===== config.mk =====
export PLATFORM = ihp-sg13g2
export DESIGN_NAME = muldiv_seq
export DESIGN_NICKNAME = d
export VERILOG_FILES = /design/src/rtl/muldiv_seq_pkg.sv /design/src/rtl/md_datapath.sv /design/src/rtl/muldiv_seq.sv
export SDC_FILE = /design/constraint.sdc
export NUM_CORES = 1
export LEC_CHECK = 0
export BUFFER_PORTS_ARGS = -buffer_cell sg13g2_buf_4
export CORE_MARGIN = 22
export CORE_UTILIZATION = 45
export DETAILED_ROUTE_END_ITERATION = 10
export RECOVER_POWER = 50
export SLEW_MARGIN = 15
export SYNTH_ARGS = -nofsm -noshare
export SYNTH_HDL_FRONTEND = slang
export SYNTH_HIERARCHICAL = 1
export SYNTH_SLANG_ARGS = --single-unit

===== constraint.sdc =====
create_clock -name clk -period 4.3 [get_ports clk]
set_clock_uncertainty 0.15 [all_clocks]
set_input_delay 0.86 -clock clk [delete_from_list [all_inputs] [get_ports clk]]
set_output_delay 0.86 -clock clk [all_outputs]
set_load 0.02 [all_outputs]

===== src/rtl/muldiv_seq_pkg.sv =====
// Shared types for the iterative multiply/divide sequencer.
// Latency: n/a (types, constants and a helper only).
// Backpressure: n/a.
package muldiv_seq_pkg;

  // Iteration count of one operation; equals the operand width.
  localparam int MD_ITER = 32;

  typedef enum logic [1:0] {
    MD_OP_MUL   = 2'd0,  // low half of product
    MD_OP_MULHU = 2'd1,  // high half of unsigned product
    MD_OP_DIVU  = 2'd2,  // unsigned quotient
    MD_OP_REMU  = 2'd3   // unsigned remainder
  } md_op_e;

  // Sequencer states kept as plain constants so older tools can consume them.
  typedef logic [1:0] md_state_e;
  localparam md_state_e MD_IDLE = 2'd0;
  localparam md_state_e MD_RUN  = 2'd1;
  localparam md_state_e MD_DONE = 2'd2;

  // Operation bundle carried by ID/EX beside the regular execute parameters.
  typedef struct packed {
    md_op_e               op;
    logic [MD_ITER-1:0]   op_a;
    logic [MD_ITER-1:0]   op_b;
  } md_params_t;

  // Multiply ops share the shift-add path; everything else is a divide.
  function automatic logic md_is_mul(input md_op_e op);
    return (op == MD_OP_MUL) || (op == MD_OP_MULHU);
  endfunction

endpackage


===== src/rtl/md_datapath.sv =====
// Single iteration of shift-add multiply or restoring divide.
// Latency: purely combinational, one step per call.
// Backpressure: none; the sequencer decides when to register the step.
module md_datapath
  import muldiv_seq_pkg::*;
#(
  parameter int XLEN = MD_ITER
) (
  input  logic [1:0]      op,
  input  logic [XLEN-1:0] op_a,     // multiplicand
  input  logic [XLEN-1:0] op_b,     // divisor
  input  logic [XLEN-1:0] hi,       // product high half / partial remainder
  input  logic [XLEN-1:0] lo,       // multiplier bits / dividend-then-quotient
  output logic [XLEN-1:0] hi_next,
  output logic [XLEN-1:0] lo_next
);

  logic [XLEN:0] sum;
  logic [XLEN:0] rem_sh;
  logic [XLEN:0] trial;

  // One multiply or divide step selected by the latched operation.
  always_comb begin
    hi_next = '0;
    lo_next = '0;
    sum     = '0;
    rem_sh  = '0;
    trial   = '0;
    if (md_is_mul(md_op_e'(op))) begin
      // Add the multiplicand when the current multiplier bit is set, keeping
      // the carry so the right shift brings it into the top of hi.
      sum     = {1'b0, hi} + (lo[0] ? {1'b0, op_a} : '0);
      hi_next = sum[XLEN:1];
      lo_next = {sum[0], lo[XLEN-1:1]};
    end else begin
      // Shift the next dividend bit into the remainder, then try to subtract.
      // The remainder before the shift is below the divisor, so XLEN+1 bits
      // are enough for the sign of the trial to be exact.
      rem_sh = {hi, lo[XLEN-1]};
      trial  = rem_sh - {1'b0, op_b};
      if (!trial[XLEN]) begin
        hi_next = trial[XLEN-1:0];
        lo_next = {lo[XLEN-2:0], 1'b1};
      end else begin
        hi_next = rem_sh[XLEN-1:0];
        lo_next = {lo[XLEN-2:0], 1'b0};
      end
    end
  end

endmodule


===== src/rtl/muldiv_seq.sv =====
// Iterative mul/div sequencer beside EX: latches operands, iterates, returns rd data.
// Latency: accept at cycle 0, done pulse at cycle XLEN+1; pipeline stalled XLEN+1 cycles.
// Backpressure: stall held while start is high in IDLE/RUN; drops on flush or in DONE.
module muldiv_seq
  import muldiv_seq_pkg::*;
#(
  parameter int XLEN = MD_ITER
) (
  input  logic            clk,
  input  logic            rst,
  input  logic            start,
  input  logic [1:0]      op,
  input  logic [XLEN-1:0] op_a,
  input  logic [XLEN-1:0] op_b,
  input  logic            flush,
  output logic            stall,
  output logic            done,
  output logic [XLEN-1:0] result
);

  localparam int CNT_W = $clog2(XLEN) + 1;

  md_state_e        state;
  logic [CNT_W-1:0] cnt;
  md_op_e           op_q;
  logic [XLEN-1:0]  a_q;
  logic [XLEN-1:0]  b_q;
  logic [XLEN-1:0]  hi;
  logic [XLEN-1:0]  lo;
  logic [XLEN-1:0]  res_q;
  logic [XLEN-1:0]  hi_next;
  logic [XLEN-1:0]  lo_next;
  logic [XLEN-1:0]  res_next;
  logic             accept;
  logic             last_iter;

  // A new op may start while idle or while handing back the previous result.
  assign accept    = start && !flush && ((state == MD_IDLE) || (state == MD_DONE));
  assign last_iter = (state == MD_RUN) && (cnt == CNT_W'(1));

  // DONE never stalls so EX captures the result in the same cycle.
  assign stall  = start && !flush && ((state == MD_IDLE) || (state == MD_RUN));
  assign done   = (state == MD_DONE);
  assign result = res_q;

  md_datapath #(
    .XLEN (XLEN)
  ) u_datapath (
    .op      (op_q),
    .op_a    (a_q),
    .op_b    (b_q),
    .hi      (hi),
    .lo      (lo),
    .hi_next (hi_next),
    .lo_next (lo_next)
  );

  // Pick the half that holds the answer once the final step completes.
  always_comb begin
    res_next = hi_next;
    case (op_q)
      MD_OP_MUL, MD_OP_DIVU: res_next = lo_next;
      default:               res_next = hi_next;
    endcase
  end

  // Sequencer FSM, iteration counter and datapath registers.
  always_ff @(posedge clk) begin
    if (rst) begin
      state <= MD_IDLE;
      cnt   <= '0;
      op_q  <= MD_OP_MUL;
      a_q   <= '0;
      b_q   <= '0;
      hi    <= '0;
      lo    <= '0;
      res_q <= '0;
    end else begin
      case (state)
        MD_IDLE, MD_DONE: begin
          if (accept) begin
            op_q  <= md_op_e'(op);
            a_q   <= op_a;
            b_q   <= op_b;
            hi    <= '0;
            // Multiply shifts the multiplier out of lo; divide shifts the
            // dividend out while the quotient shifts in.
            lo    <= md_is_mul(md_op_e'(op)) ? op_b : op_a;
            cnt   <= CNT_W'(XLEN);
            state <= MD_RUN;
          end else begin
            state <= MD_IDLE;
          end
        end
        MD_RUN: begin
          if (flush) begin
            cnt   <= '0;
            state <= MD_IDLE;
          end else begin
            hi  <= hi_next;
            lo  <= lo_next;
            cnt <= cnt - CNT_W'(1);
            if (last_iter) begin
              res_q <= res_next;
              state <= MD_DONE;
            end
          end
        end
        default: state <= MD_IDLE;
      endcase
    end
  end

endmodule


==> qor.yml, run 1 <==
run_status:
  status: "complete, but fails checks"
  violations: "max-fanout violations"
synthesis:
  ys_seq_area_share_pct: 32.75
  avgSynthCellArea_um2: 13.03
  ys_types: 41
  ys_ff_latch: 170
  yosys_warnings: 4
  synth_ff_type: "dfrbpq_1"
  syn_area_um2: 25430
  synthCells: 1952
cts:
  clk_transition_reported_paths_ns: 0.03
  cts_setup_buffers: 0
  cts.sinks: 170
  htreeDepth: 5
  cts_inserted_buffers: 49
  cts_hold_buf: 0
  clk_latency_ns: 0.39
  cts-root-buf: "buf_8"
  cts_tree: "built"
  cts_resized: 0
  clock_path_buffers: 3
cells_and_area:
  fin_nets: 2358
  diodes: 0
  drive_gt1_share_pct: 5.618
  nFillCells: 3368
  multi_input_area_um2: 14940
  register_area_um2: 8328
  area_growth_pct: 14.23
  fin_cells: 2296
timing:
  drv_fanout: 1
  rsz0062_at_grt: "no"
  hold_viol: 0
  drv_slew: 0
  finalSetupTns_ns: 0
  period_needed_ns: 3.548
  worstMarginPinSlew_ns: 0.5213
  fin_crit_sh_pct: 82.51
  timing.fmax_mhz: 281.9
  timing.slew.headroom_pct: 79.21
  report.final.setup_viol: 0
critical_path:
  crit_fanout: 8
  cp-start-kind: "flop"
  arrival_ns: 3.65
  cp.required_ns: 4.41
  end_kind: "flop"
  worst-setup-path-type: "reg -> reg"
route:
  metal4_length_um: 2689
  drt_iter0_markers: 921
  drtAntennaViolNets: 0
  drtPass1Iterations: 5
  via_per_inst: 6.405
  vias: 14710
  wl_per_cell_um: 28.19
  drt-metal2-wl_um: 30700
  drc: 0
  wl_metal3_um: 31320
  drt_wl_total_um: 64720
floorplan:
  start_util_pct: 45.67
  die_area_um2: 79370
  io_pins: 104
  tap_cells: 0
  core-area_um2: 55680
  rows: 62
  die_y_um: 281.7
  die_w_um: 281.7
power:
  p_per_area_nw_per_um2: 151.1
  max-vdd-ir-drop_v: 0.007163
  finalPower_uw: 4390
  p_leak_uw: 1.771
global_routing:
  grt_overflow: 0
  grt_first_pass_wirelength_um: 98660
  grt_pass1_vias: 14490
  grt_max_degree: 17
  antenna_found_initial: 0
  grt_util_all_layers_pct: 10.50
placement:
  io_buffers: 103
  dp_hpwl_um: 52480
  gp_congestion: 0.5140
  dp.cells: 2237
min_path:
  hp-class: "reg -> reg"
flow_run:
  drv_cap: 0
==> per-layer routing <==
| metal | vias up | part of all wire (%) | track usage [%] |
|---|---|---|---|
| Metal1 | 7393 | - | - |
| Metal2 | 6825 | 47 | 24.42 |
| Metal3 | 483 | 48 | 18.13 |
| Metal4 | 5 | 4.2 | 0.04844 |
| Metal5 | - | 0.020 | 0 |
==> synth_stat cells, types with 47 or more instances <==
library cell / number / area share (%)
nand2_1: 301 / 8.6
a21oi_1: 282 / 10
dfrbpq_1: 170 / 33
o21ai_1: 143 / 5.1
nor3_1: 132 / 4.7
nand3_1: 121 / 4.3
buf_1: 93 / 2.7
nor2_1: 92 / 2.6
nand2b_1: 84 / 3.0
mux2_1: 67 / 4.8
xnor2_1: 65 / 3.7
buf_2: 56 / 2.0
inv_1: 47 / 1.0
==> registers in the layout, summed over array words and instances, names as in the netlist <==
name and flops:
b_q 32, lo 32, op_q 2, cnt 6, hi 32, result 32
state 2, a_q 32
==> worst max-delay path: stages (launching register included) <==
cell and delay, ns:
dfrbpq_1 0.26, buf_1 0.21, xnor2_1 0.13, nand4_1 0.14, nor4_1 0.24, a221oi_1 0.14, o21ai_1 0.18, o21ai_1 0.16
a21o_1 0.20, a221oi_1 0.19, nor2_1 0.11, a21oi_1 0.13, buf_1 0.19, buf_1 0.18, buf_1 0.19, nor3_1 0.08
nor4_1 0.25, mux2_1 0.16, nor3_1 0.04, nor3_1 0.07
==> where the power goes <==
group	switching, uW	internal, uW	total [uW]
clock network	555	1110	1670
logic	298	179	478
registers	41.1	2200	2240
==> placed cells by master (no fill, tap or decap), types with 2 or more instances in the layout <==
| cell type | count |
|---|---|
| dfrbpq_1 | 170 |
| o21ai_1 | 143 |
| a21oi_1 | 283 |
| xnor2_1 | 65 |
| or2_1 | 16 |
| or4_1 | 4 |
| nor2b_1 | 29 |
| buf_1 | 233 |
| or3_1 | 5 |
| and3_1 | 18 |
| buf_4 | 69 |
| nand3b_1 | 6 |
| a21oi_2 | 2 |
| tiehi | 170 |
| nor2_1 | 93 |
| nand2_1 | 302 |
| and4_1 | 8 |
| buf_8 | 33 |
| a22oi_1 | 25 |
| inv_1 | 57 |
| and2_1 | 18 |
| nor4_1 | 21 |
| xor2_1 | 17 |
| mux2_1 | 67 |
| a221oi_1 | 25 |
| nand3_1 | 121 |
| a21o_1 | 35 |
| buf_16 | 16 |
| nand4_1 | 19 |
| inv_2 | 2 |
| nor3_1 | 132 |
| nand2b_1 | 84 |
==> cell type report <==
class	instances	area share, %
multi-input cells	1544	51.43
clock buffers	49	5.178
clock inverters	10	0.1874
inverters	50	0.9681
flip-flops and latches	170	28.67
repair buffers	303	9.319
tie cells	170	4.247
==> final timing paths <==
kind / slack, ns / cells after the start / endpoint / startpoint
min reg2reg: 0.13 / 1 / cnt[4]$_SDFFE_PP0P_ / cnt[4]$_SDFFE_PP0P_
min: 0.13 / 1 / cnt[4]$_SDFFE_PP0P_ / cnt[4]$_SDFFE_PP0P_
max: 0.75 / 19 / result[2]$_SDFFE_PP0P_ / hi[13]$_SDFFE_PP0P_
max reg2reg: 0.75 / 19 / result[2]$_SDFFE_PP0P_ / hi[13]$_SDFFE_PP0P_
==> stage by stage <==
stage / hold WS, ns / setup WS [ns] / instance area, um2 / utilization [%]
3_5_place_dp: 0.1310 / 0.8929 / 27740 / 49.82
6_report: 0.1343 / 0.7522 / 29050 / 52.17
4_1_cts: 0.1389 / 0.8640 / 29300 / 52.62
3_3_place_gp: 0.1295 / 1.012 / 27740 / 49.82
5_1_grt: 0.1517 / 0.4359 / 29050 / 52.17
2_1_floorplan: 0.1125 / 1.750 / 26660 / -
==> kinds of logic (layout without fill, tap and decap cells) <==
family | Yosys count | count (layout) | share of synthesized area (%)
AND/OR/NAND/NOR | 882 | 882 | 29.76
AO/OA/AOI/OAI | 513 | 513 | 19.57
buffers and inverters | 237 | 412 | 8.426
flip-flops | 170 | 170 | 32.75
XOR/XNOR | 82 | 82 | 4.680
multiplexers | 67 | 67 | 4.780
other | 1 | 170 | 0.02854
(Power assumes the default switching activity.)
==> run 2: changes to the inputs <==
--- a/config.mk
+++ b/config.mk
@@ -5,6 +5,7 @@
 export SDC_FILE = /design/constraint.sdc
 export NUM_CORES = 1
 export LEC_CHECK = 0
+export ABC_AREA = 1
 export BUFFER_PORTS_ARGS = -buffer_cell sg13g2_buf_4
 export CORE_MARGIN = 22
 export CORE_UTILIZATION = 45
==> constraint.sdc (replaced) <==
create_clock -name clk -period 3.6 [get_ports clk]
set_clock_uncertainty 0.15 [all_clocks]
set_input_delay 0.72 -clock clk [delete_from_list [all_inputs] [get_ports clk]]
set_output_delay 0.72 -clock clk [all_outputs]
set_load 0.02 [all_outputs]
==> qor.yml, run 2 <==
run_status:
  status: "complete, but fails checks"  # unchanged
  violations: "max-fanout violations, negative setup slack"  # was max-fanout violations
cells_and_area:
  area_growth_pct: 27.80  # was 14.23%
  final_cell_mix: "372 x buf_1, 241 x inv_1, 241 x nand2_1"  # was 302 x nand2_1, 283 x a21oi_1, 233 x buf_1
  drive_gt1_share_pct: 13.37  # was 5.618%
  diodes: 0  # unchanged
  fin_cells: 2453  # was 2296
  layout_commonest_cell: "buf_1"  # was nand2_1
  nFillCells: 2870  # was 3368
  fin_nets: 2515  # was 2358
placement:
  dpl_worst_slack_ns: 0.03027  # was 0.8929 ns
  dp.cells: 2214  # was 2237
  gp_congestion: 0.5073  # was 0.5140
  io_buffers: 103  # unchanged
  dp_hpwl_um: 43570  # was 52480 um
timing:
  hold_viol: 0  # unchanged
  timing.fmax_mhz: 256.4  # was 281.9 MHz
  fin_crit_sh_pct: 108.3  # was 82.51%
  drv_fanout: 1  # unchanged
  finalSetupTns_ns: -0.6541  # was 0 ns
  fin_ws_ns: -0.2998  # was 0.7522 ns
  timing.slew.headroom_pct: 77.61  # was 79.21%
  report.final.setup_viol: 5  # was 0
  rsz0062_at_grt: "yes"  # was no
  period_needed_ns: 3.900  # was 3.548 ns
  drv_slew: 0  # unchanged
  worstMarginPinSlew_ns: 0.5615  # was 0.5213 ns
route:
  drc: 0  # unchanged
  drtAntennaViolNets: 0  # unchanged
  drt_wl_total_um: 58110  # was 64720 um
  vias: 14070  # was 14710
  wl_per_cell_um: 23.69  # was 28.19 um
  via_per_inst: 5.737  # was 6.405
  drt_iter0_markers: 774  # was 921
  drtPass1Iterations: 5  # unchanged
cts:
  cts_inserted_buffers: 49  # unchanged
  clock_path_buffers: 3  # unchanged
  cts.sinks: 170  # unchanged
  clk_latency_ns: 0.37  # was 0.39 ns
  htreeDepth: 5  # unchanged
  cts-root-buf: "buf_8"  # unchanged
  cts_tree: "built"  # unchanged
  cts_hold_buf: 0  # unchanged
  clk_transition_reported_paths_ns: 0.03  # about the same
synthesis:
  ys_ff_latch: 170  # unchanged
  avgSynthCellArea_um2: 12.11  # was 13.03 um2
  synth_ff_type: "dfrbpq_1"  # unchanged
  syn_area_um2: 22710  # was 25430 um2
  netlist.area_leader.share_pct: 36.68  # was 32.75%
  synth_area_leader_cell: "dfrbpq_1"  # unchanged
  netlist_top_cells_area: "dfrbpq_1 37%, nand2_1 9.1%, a21oi_1 9.1%, o21ai_1 8.2%, nor2_1 7.1%"  # was dfrbpq_1 33%, a21oi_1 10%, nand2_1 8.6%, o21ai_1 5.1%, mux2_1 4.8%
  synthCells: 1875  # was 1952
  yosys_warnings: 4  # unchanged
  ys_types: 34  # was 41
  ys_seq_area_share_pct: 36.68  # was 32.75%
  synth_most_common_cell: "nand2_1"  # unchanged
  ys_top_cells_by_count: "285 x nand2_1, 228 x a21oi_1, 228 x inv_1"  # was 301 x nand2_1, 282 x a21oi_1, 170 x dfrbpq_1
power:
  p_sw_uw: 1346  # was 893.8 uW
  intPower_uw: 4453  # was 3494 uW
  clkPwrFrac_pct: 34.4  # was 38.0%
  p_sw_share_pct: 23.20  # was 20.36%
  power_frac_seq_pct: 47.4  # was 51.1%
  max-vdd-ir-drop_v: 0.006689  # was 0.007163 V
  p_per_area_nw_per_um2: 199.9  # was 151.1 nW/um2
  comb_power_share_pct: 18.2  # was 10.9%
  p_leak_uw: 1.459  # was 1.771 uW
critical_path:
  end_kind: "flop"  # unchanged
  cp.required_ns: 3.70  # was 4.41 ns
  critical-path-max-stage-delay_ns: 0.19  # was 0.26 ns
  arrival_ns: 4.00  # was 3.65 ns
  cpMostUsedCell: "buf_1"  # unchanged
  worst-setup-path-type: "reg -> reg"  # unchanged
  critPathSlowestCell: "o21ai_1"  # was dfrbpq_1
  crit_fanout: 6  # was 8
  cp-start-kind: "flop"  # unchanged
floorplan:
  die_area_um2: 72160  # was 79370 um2
  die_y_um: 268.6  # was 281.7 um
  rows: 59  # was 62
  io_pins: 104  # unchanged
  core-area_um2: 49990  # was 55680 um2
  die_w_um: 268.6  # was 281.7 um
  start_util_pct: 45.42  # was 45.67%
  tap_cells: 0  # unchanged
global_routing:
  grt_pass1_vias: 12980  # was 14490
  grt_overflow: 0  # unchanged
  grt_first_pass_wirelength_um: 83290  # was 98660 um
  grt_util_all_layers_pct: 9.692  # was 10.50%
  grt_max_degree: 17  # unchanged
  antenna_found_initial: 0  # unchanged
min_path:
  hp-class: "reg -> reg"  # unchanged
flow_run:
  drv_cap: 0  # unchanged
[run 2: cell types whose count changed after synthesis, sizes merged, moves of 61 or more]
cell   delta
buf      -78
o21ai    +61
mux2     -67
nor2    +131
nor3    -106
inv     +191
[run 2: final cells by class]
| class | instances | area [um2] | area share, % |
|---|---|---|---|
| clock buffer | 49 | 1504 | 5.183 |
| clock inverter | 10 | 54.43 | 0.1876 |
| inverter | 241 | 1399 | 4.821 |
| multi-input combinational | 1354 | 12300 | 42.39 |
| sequential | 170 | 8335 | 28.72 |
| tie | 170 | 1234 | 4.252 |
| timing repair buffer | 459 | 4191 | 14.44 |
[run 2: cell families (layout without fill, tap and decap cells)]
kind of cell / after synthesis / after routing / share of synthesized area [%]
and+or+nand+nor: 877 / 877 / 31.97
AOI/OAI and AO/OA: 445 / 445 / 17.95
buffers and inverters: 350 / 759 / 11.33
xor gates and xnor gates: 32 / 32 / 2.046
DFF: 170 / 170 / 36.68
other: 1 / 170 / 0.03196
[run 2: final timing paths]
kind	start	end	slack, ns	cells past startpoint
worst max-delay path	lo[0]$_SDFFE_PP0P_	result[4]$_SDFFE_PP0P_	-0.30	45
worst min-delay path	result[19]$_SDFFE_PP0P_	result[19]$_SDFFE_PP0P_	0.15	2
worst max register to register	lo[0]$_SDFFE_PP0P_	result[4]$_SDFFE_PP0P_	-0.30	45
worst min register to register	result[19]$_SDFFE_PP0P_	result[19]$_SDFFE_PP0P_	0.15	2
[run 2: worst max-delay path: cells and delay by family, from the launching register on]
family	cells	cell delay, ns
flops	1	0.18
compound gates	2	0.30
simple gates	9	0.52
buf+inv	34	2.60
[run 2: per-stage QoR]
step | hold slack [ns] | util, % | instance area [um2] | total power, uW
final | 0.1490 | 58.05 | 29020 | 5800
after global routing | 0.1561 | 58.05 | 29020 | 6019
after CTS | 0.1524 | 54.40 | 27200 | 5610
after detailed placement | 0.1438 | 51.28 | 25630 | 3613
after global placement | 0.1434 | 51.28 | 25630 | 3602
after floorplan | 0.1289 | - | 23930 | 3376
[run 2: timing repair]
item,in CTS,in global routing
setup endpoints to repair,1,65
setup buffers,0,187
gates cloned,0,0
pin swaps,0,79
gates resized for setup,1,143
hold endpoints to repair,0,0
[run 2: power groups by stage]
stage,logic (uW),clock network [uW],registers (uW)
floorplan,631,0,2740
global placement,832,0,2770
detailed placement,841,0,2770
CTS,848,2010,2750
global route,1150,2100,2760
finish,1060,1990,2750
[run 2: per-layer routing]
metal	routed length, um	global-route usage [%]	share of wire (%)	vias to the layer above
Metal4	3765	0.1977	6.5	10
Metal2	28880	23.50	50	6360
Metal1	-	-	-	7160
Metal3	25280	15.87	43	542
Metal5	191	0	0.33	-
==> run 3: changes to the inputs <==
--- a/config.mk
+++ b/config.mk
@@ -10,7 +10,7 @@
 export CORE_MARGIN = 22
 export CORE_UTILIZATION = 45
 export DETAILED_ROUTE_END_ITERATION = 10
-export RECOVER_POWER = 50
+export RECOVER_POWER = 100
 export SLEW_MARGIN = 15
 export SYNTH_ARGS = -nofsm -noshare
 export SYNTH_HDL_FRONTEND = slang
==> qor.yml, run 3 (synthesis gave the netlist of run 2 again) <==
min_path:
  hp-class: "reg -> reg"  # unchanged
floorplan:
  io_pins: 104  # unchanged
  tap_cells: 0  # unchanged
  start_util_pct: 45.42  # unchanged
  die_y_um: 268.6  # unchanged
  rows: 59  # unchanged
  die_area_um2: 72160  # unchanged
  core-area_um2: 49990  # unchanged
  die_w_um: 268.6  # unchanged
critical_path:
  arrival_ns: 4.03  # was 4.00 ns
  cp.required_ns: 3.70  # about the same
  crit_fanout: 6  # unchanged
  cpMostUsedCell: "buf_1"  # unchanged
  path_buf_inv: 34  # unchanged
  worst-setup-path-type: "reg -> reg"  # unchanged
  critPathSlowestCell: "o21ai_1"  # unchanged
  path_delay_family: "buffers and inverters"  # unchanged
  end_kind: "flop"  # unchanged
  critical-path-max-stage-delay_ns: 0.19  # about the same
  cp-start-kind: "flop"  # unchanged
cells_and_area:
  final_cell_mix: "374 x buf_1, 242 x nand2_1, 241 x inv_1"  # was 372 x buf_1, 241 x inv_1, 241 x nand2_1
  fin_nets: 2515  # unchanged
  fin_cells: 2453  # unchanged
  diodes: 0  # unchanged
  layout_commonest_cell: "buf_1"  # unchanged
  area_growth_pct: 27.69  # was 27.80%
  drive_gt1_share_pct: 13.21  # was 13.37%
  fin_area_um2: 29000  # was 29020 um2
  nFillCells: 2872  # was 2870
route:
  drt_iter0_markers: 822  # was 774
  via_per_inst: 5.754  # was 5.737
  wl_per_cell_um: 23.69  # about the same
  drc: 0  # unchanged
  drtAntennaViolNets: 0  # unchanged
  vias: 14110  # was 14070
  drtPass1Iterations: 5  # unchanged
  drt_wl_total_um: 58120  # was 58110 um
power:
  max-vdd-ir-drop_v: 0.006672  # was 0.006689 V
  p_leak_uw: 1.460  # was 1.459 uW
  p_per_area_nw_per_um2: 200.1  # was 199.9 nW/um2
global_routing:
  antenna_found_initial: 0  # unchanged
  grt_util_all_layers_pct: 9.692  # unchanged
  grt_max_degree: 17  # unchanged
  grt_first_pass_wirelength_um: 83290  # unchanged
  grt_pass1_vias: 12980  # unchanged
  grt_overflow: 0  # unchanged
cts:
  cts-root-buf: "buf_8"  # unchanged
  cts_hold_buf: 0  # unchanged
  htreeDepth: 5  # unchanged
  clk_transition_reported_paths_ns: 0.03  # about the same
  clk_latency_ns: 0.38  # was 0.37 ns
  cts.sinks: 170  # unchanged
  cts_inserted_buffers: 49  # unchanged
  clock_path_buffers: 3  # unchanged
  cts_tree: "built"  # unchanged
timing:
  period_needed_ns: 3.928  # was 3.900 ns
  timing.slew.headroom_pct: 77.87  # was 77.61%
  report.final.setup_viol: 5  # unchanged
  fin_hold_ws_ns: 0.1490  # about the same
  worstMarginPinSlew_ns: 0.5549  # was 0.5615 ns
  fin_ws_ns: -0.3281  # was -0.2998 ns
  fin_crit_sh_pct: 109.1  # was 108.3%
  rsz0062_at_grt: "yes"  # unchanged
  drv_slew: 0  # unchanged
  hold_viol: 0  # unchanged
  drv_fanout: 1  # unchanged
  timing.fmax_mhz: 254.6  # was 256.4 MHz
placement:
  io_buffers: 103  # unchanged
  dp_hpwl_um: 43570  # unchanged
  gp_congestion: 0.5073  # unchanged
  dp.cells: 2214  # unchanged
  place_area_um2: 25630  # unchanged
run_status:
  status: "complete, but fails checks"  # unchanged
  violations: "max-fanout violations, negative setup slack"  # unchanged
flow_run:
  drv_cap: 0  # unchanged
[run 3: through the flow]
step	setup WS [ns]	TNS (ns)	power, uW	utilization (%)
floorplan	0.5111	0	3376	-
global placement	0.1032	0	3602	51.28
detailed placement	0.03027	0	3613	51.28
CTS	0.01806	0	5610	54.40
global route	-0.5450	-7.959	6017	58.00
finish	-0.3281	-0.7184	5801	58.00
[run 3: layer usage]
| layer | global-route usage [%] | wire length [um] | vias to the layer above |
|---|---|---|---|
| Metal5 | 0 | 121 | - |
| Metal4 | 0.1977 | 3884 | 15 |
| Metal3 | 15.87 | 25430 | 562 |
| Metal2 | 23.50 | 28690 | 6378 |
| Metal1 | - | - | 7159 |
[run 3: power by group]
| group | switching, uW | internal, uW |
|---|---|---|
| Sequential | 64.9 | 2690 |
| Clock | 665 | 1330 |
| Combinational | 616 | 439 |
[run 3: final timing paths]
check	start	endpoint	slack (ns)	cells past startpoint
hold reg to reg	result[19]$_SDFFE_PP0P_	result[19]$_SDFFE_PP0P_	0.15	2
setup / recovery	lo[0]$_SDFFE_PP0P_	result[4]$_SDFFE_PP0P_	-0.33	45
hold / removal	result[19]$_SDFFE_PP0P_	result[19]$_SDFFE_PP0P_	0.15	2
setup reg to reg	lo[0]$_SDFFE_PP0P_	result[4]$_SDFFE_PP0P_	-0.33	45
[run 3: layout make-up]
cell class / instances / area [um2] / share of cell area [%]
clock buffers: 49 / 1504 / 5.187
clock inverters: 10 / 54.43 / 0.1877
inverters: 241 / 1399 / 4.824
multi-input cells: 1354 / 12290 / 42.39
flip-flops and latches: 170 / 8335 / 28.75
tie cells: 170 / 1234 / 4.255
repair buffers: 459 / 4177 / 14.40
[run 3: worst register-to-register path, delay by kind of cell (launching register included)]
| kind | cells | stage delay (ns) |
|---|---|---|
| buffers and inverters | 34 | 2.64 |
| AND/OR/NAND/NOR | 9 | 0.52 |
| AO/OA/AOI/OAI | 2 | 0.30 |
| flip-flops | 1 | 0.18 |
[run 3: repair_timing]
item	in CTS	in global routing
setup endpoints to repair	1	65
setup buffers	0	187
resized for setup	1	143
pin swaps	0	79
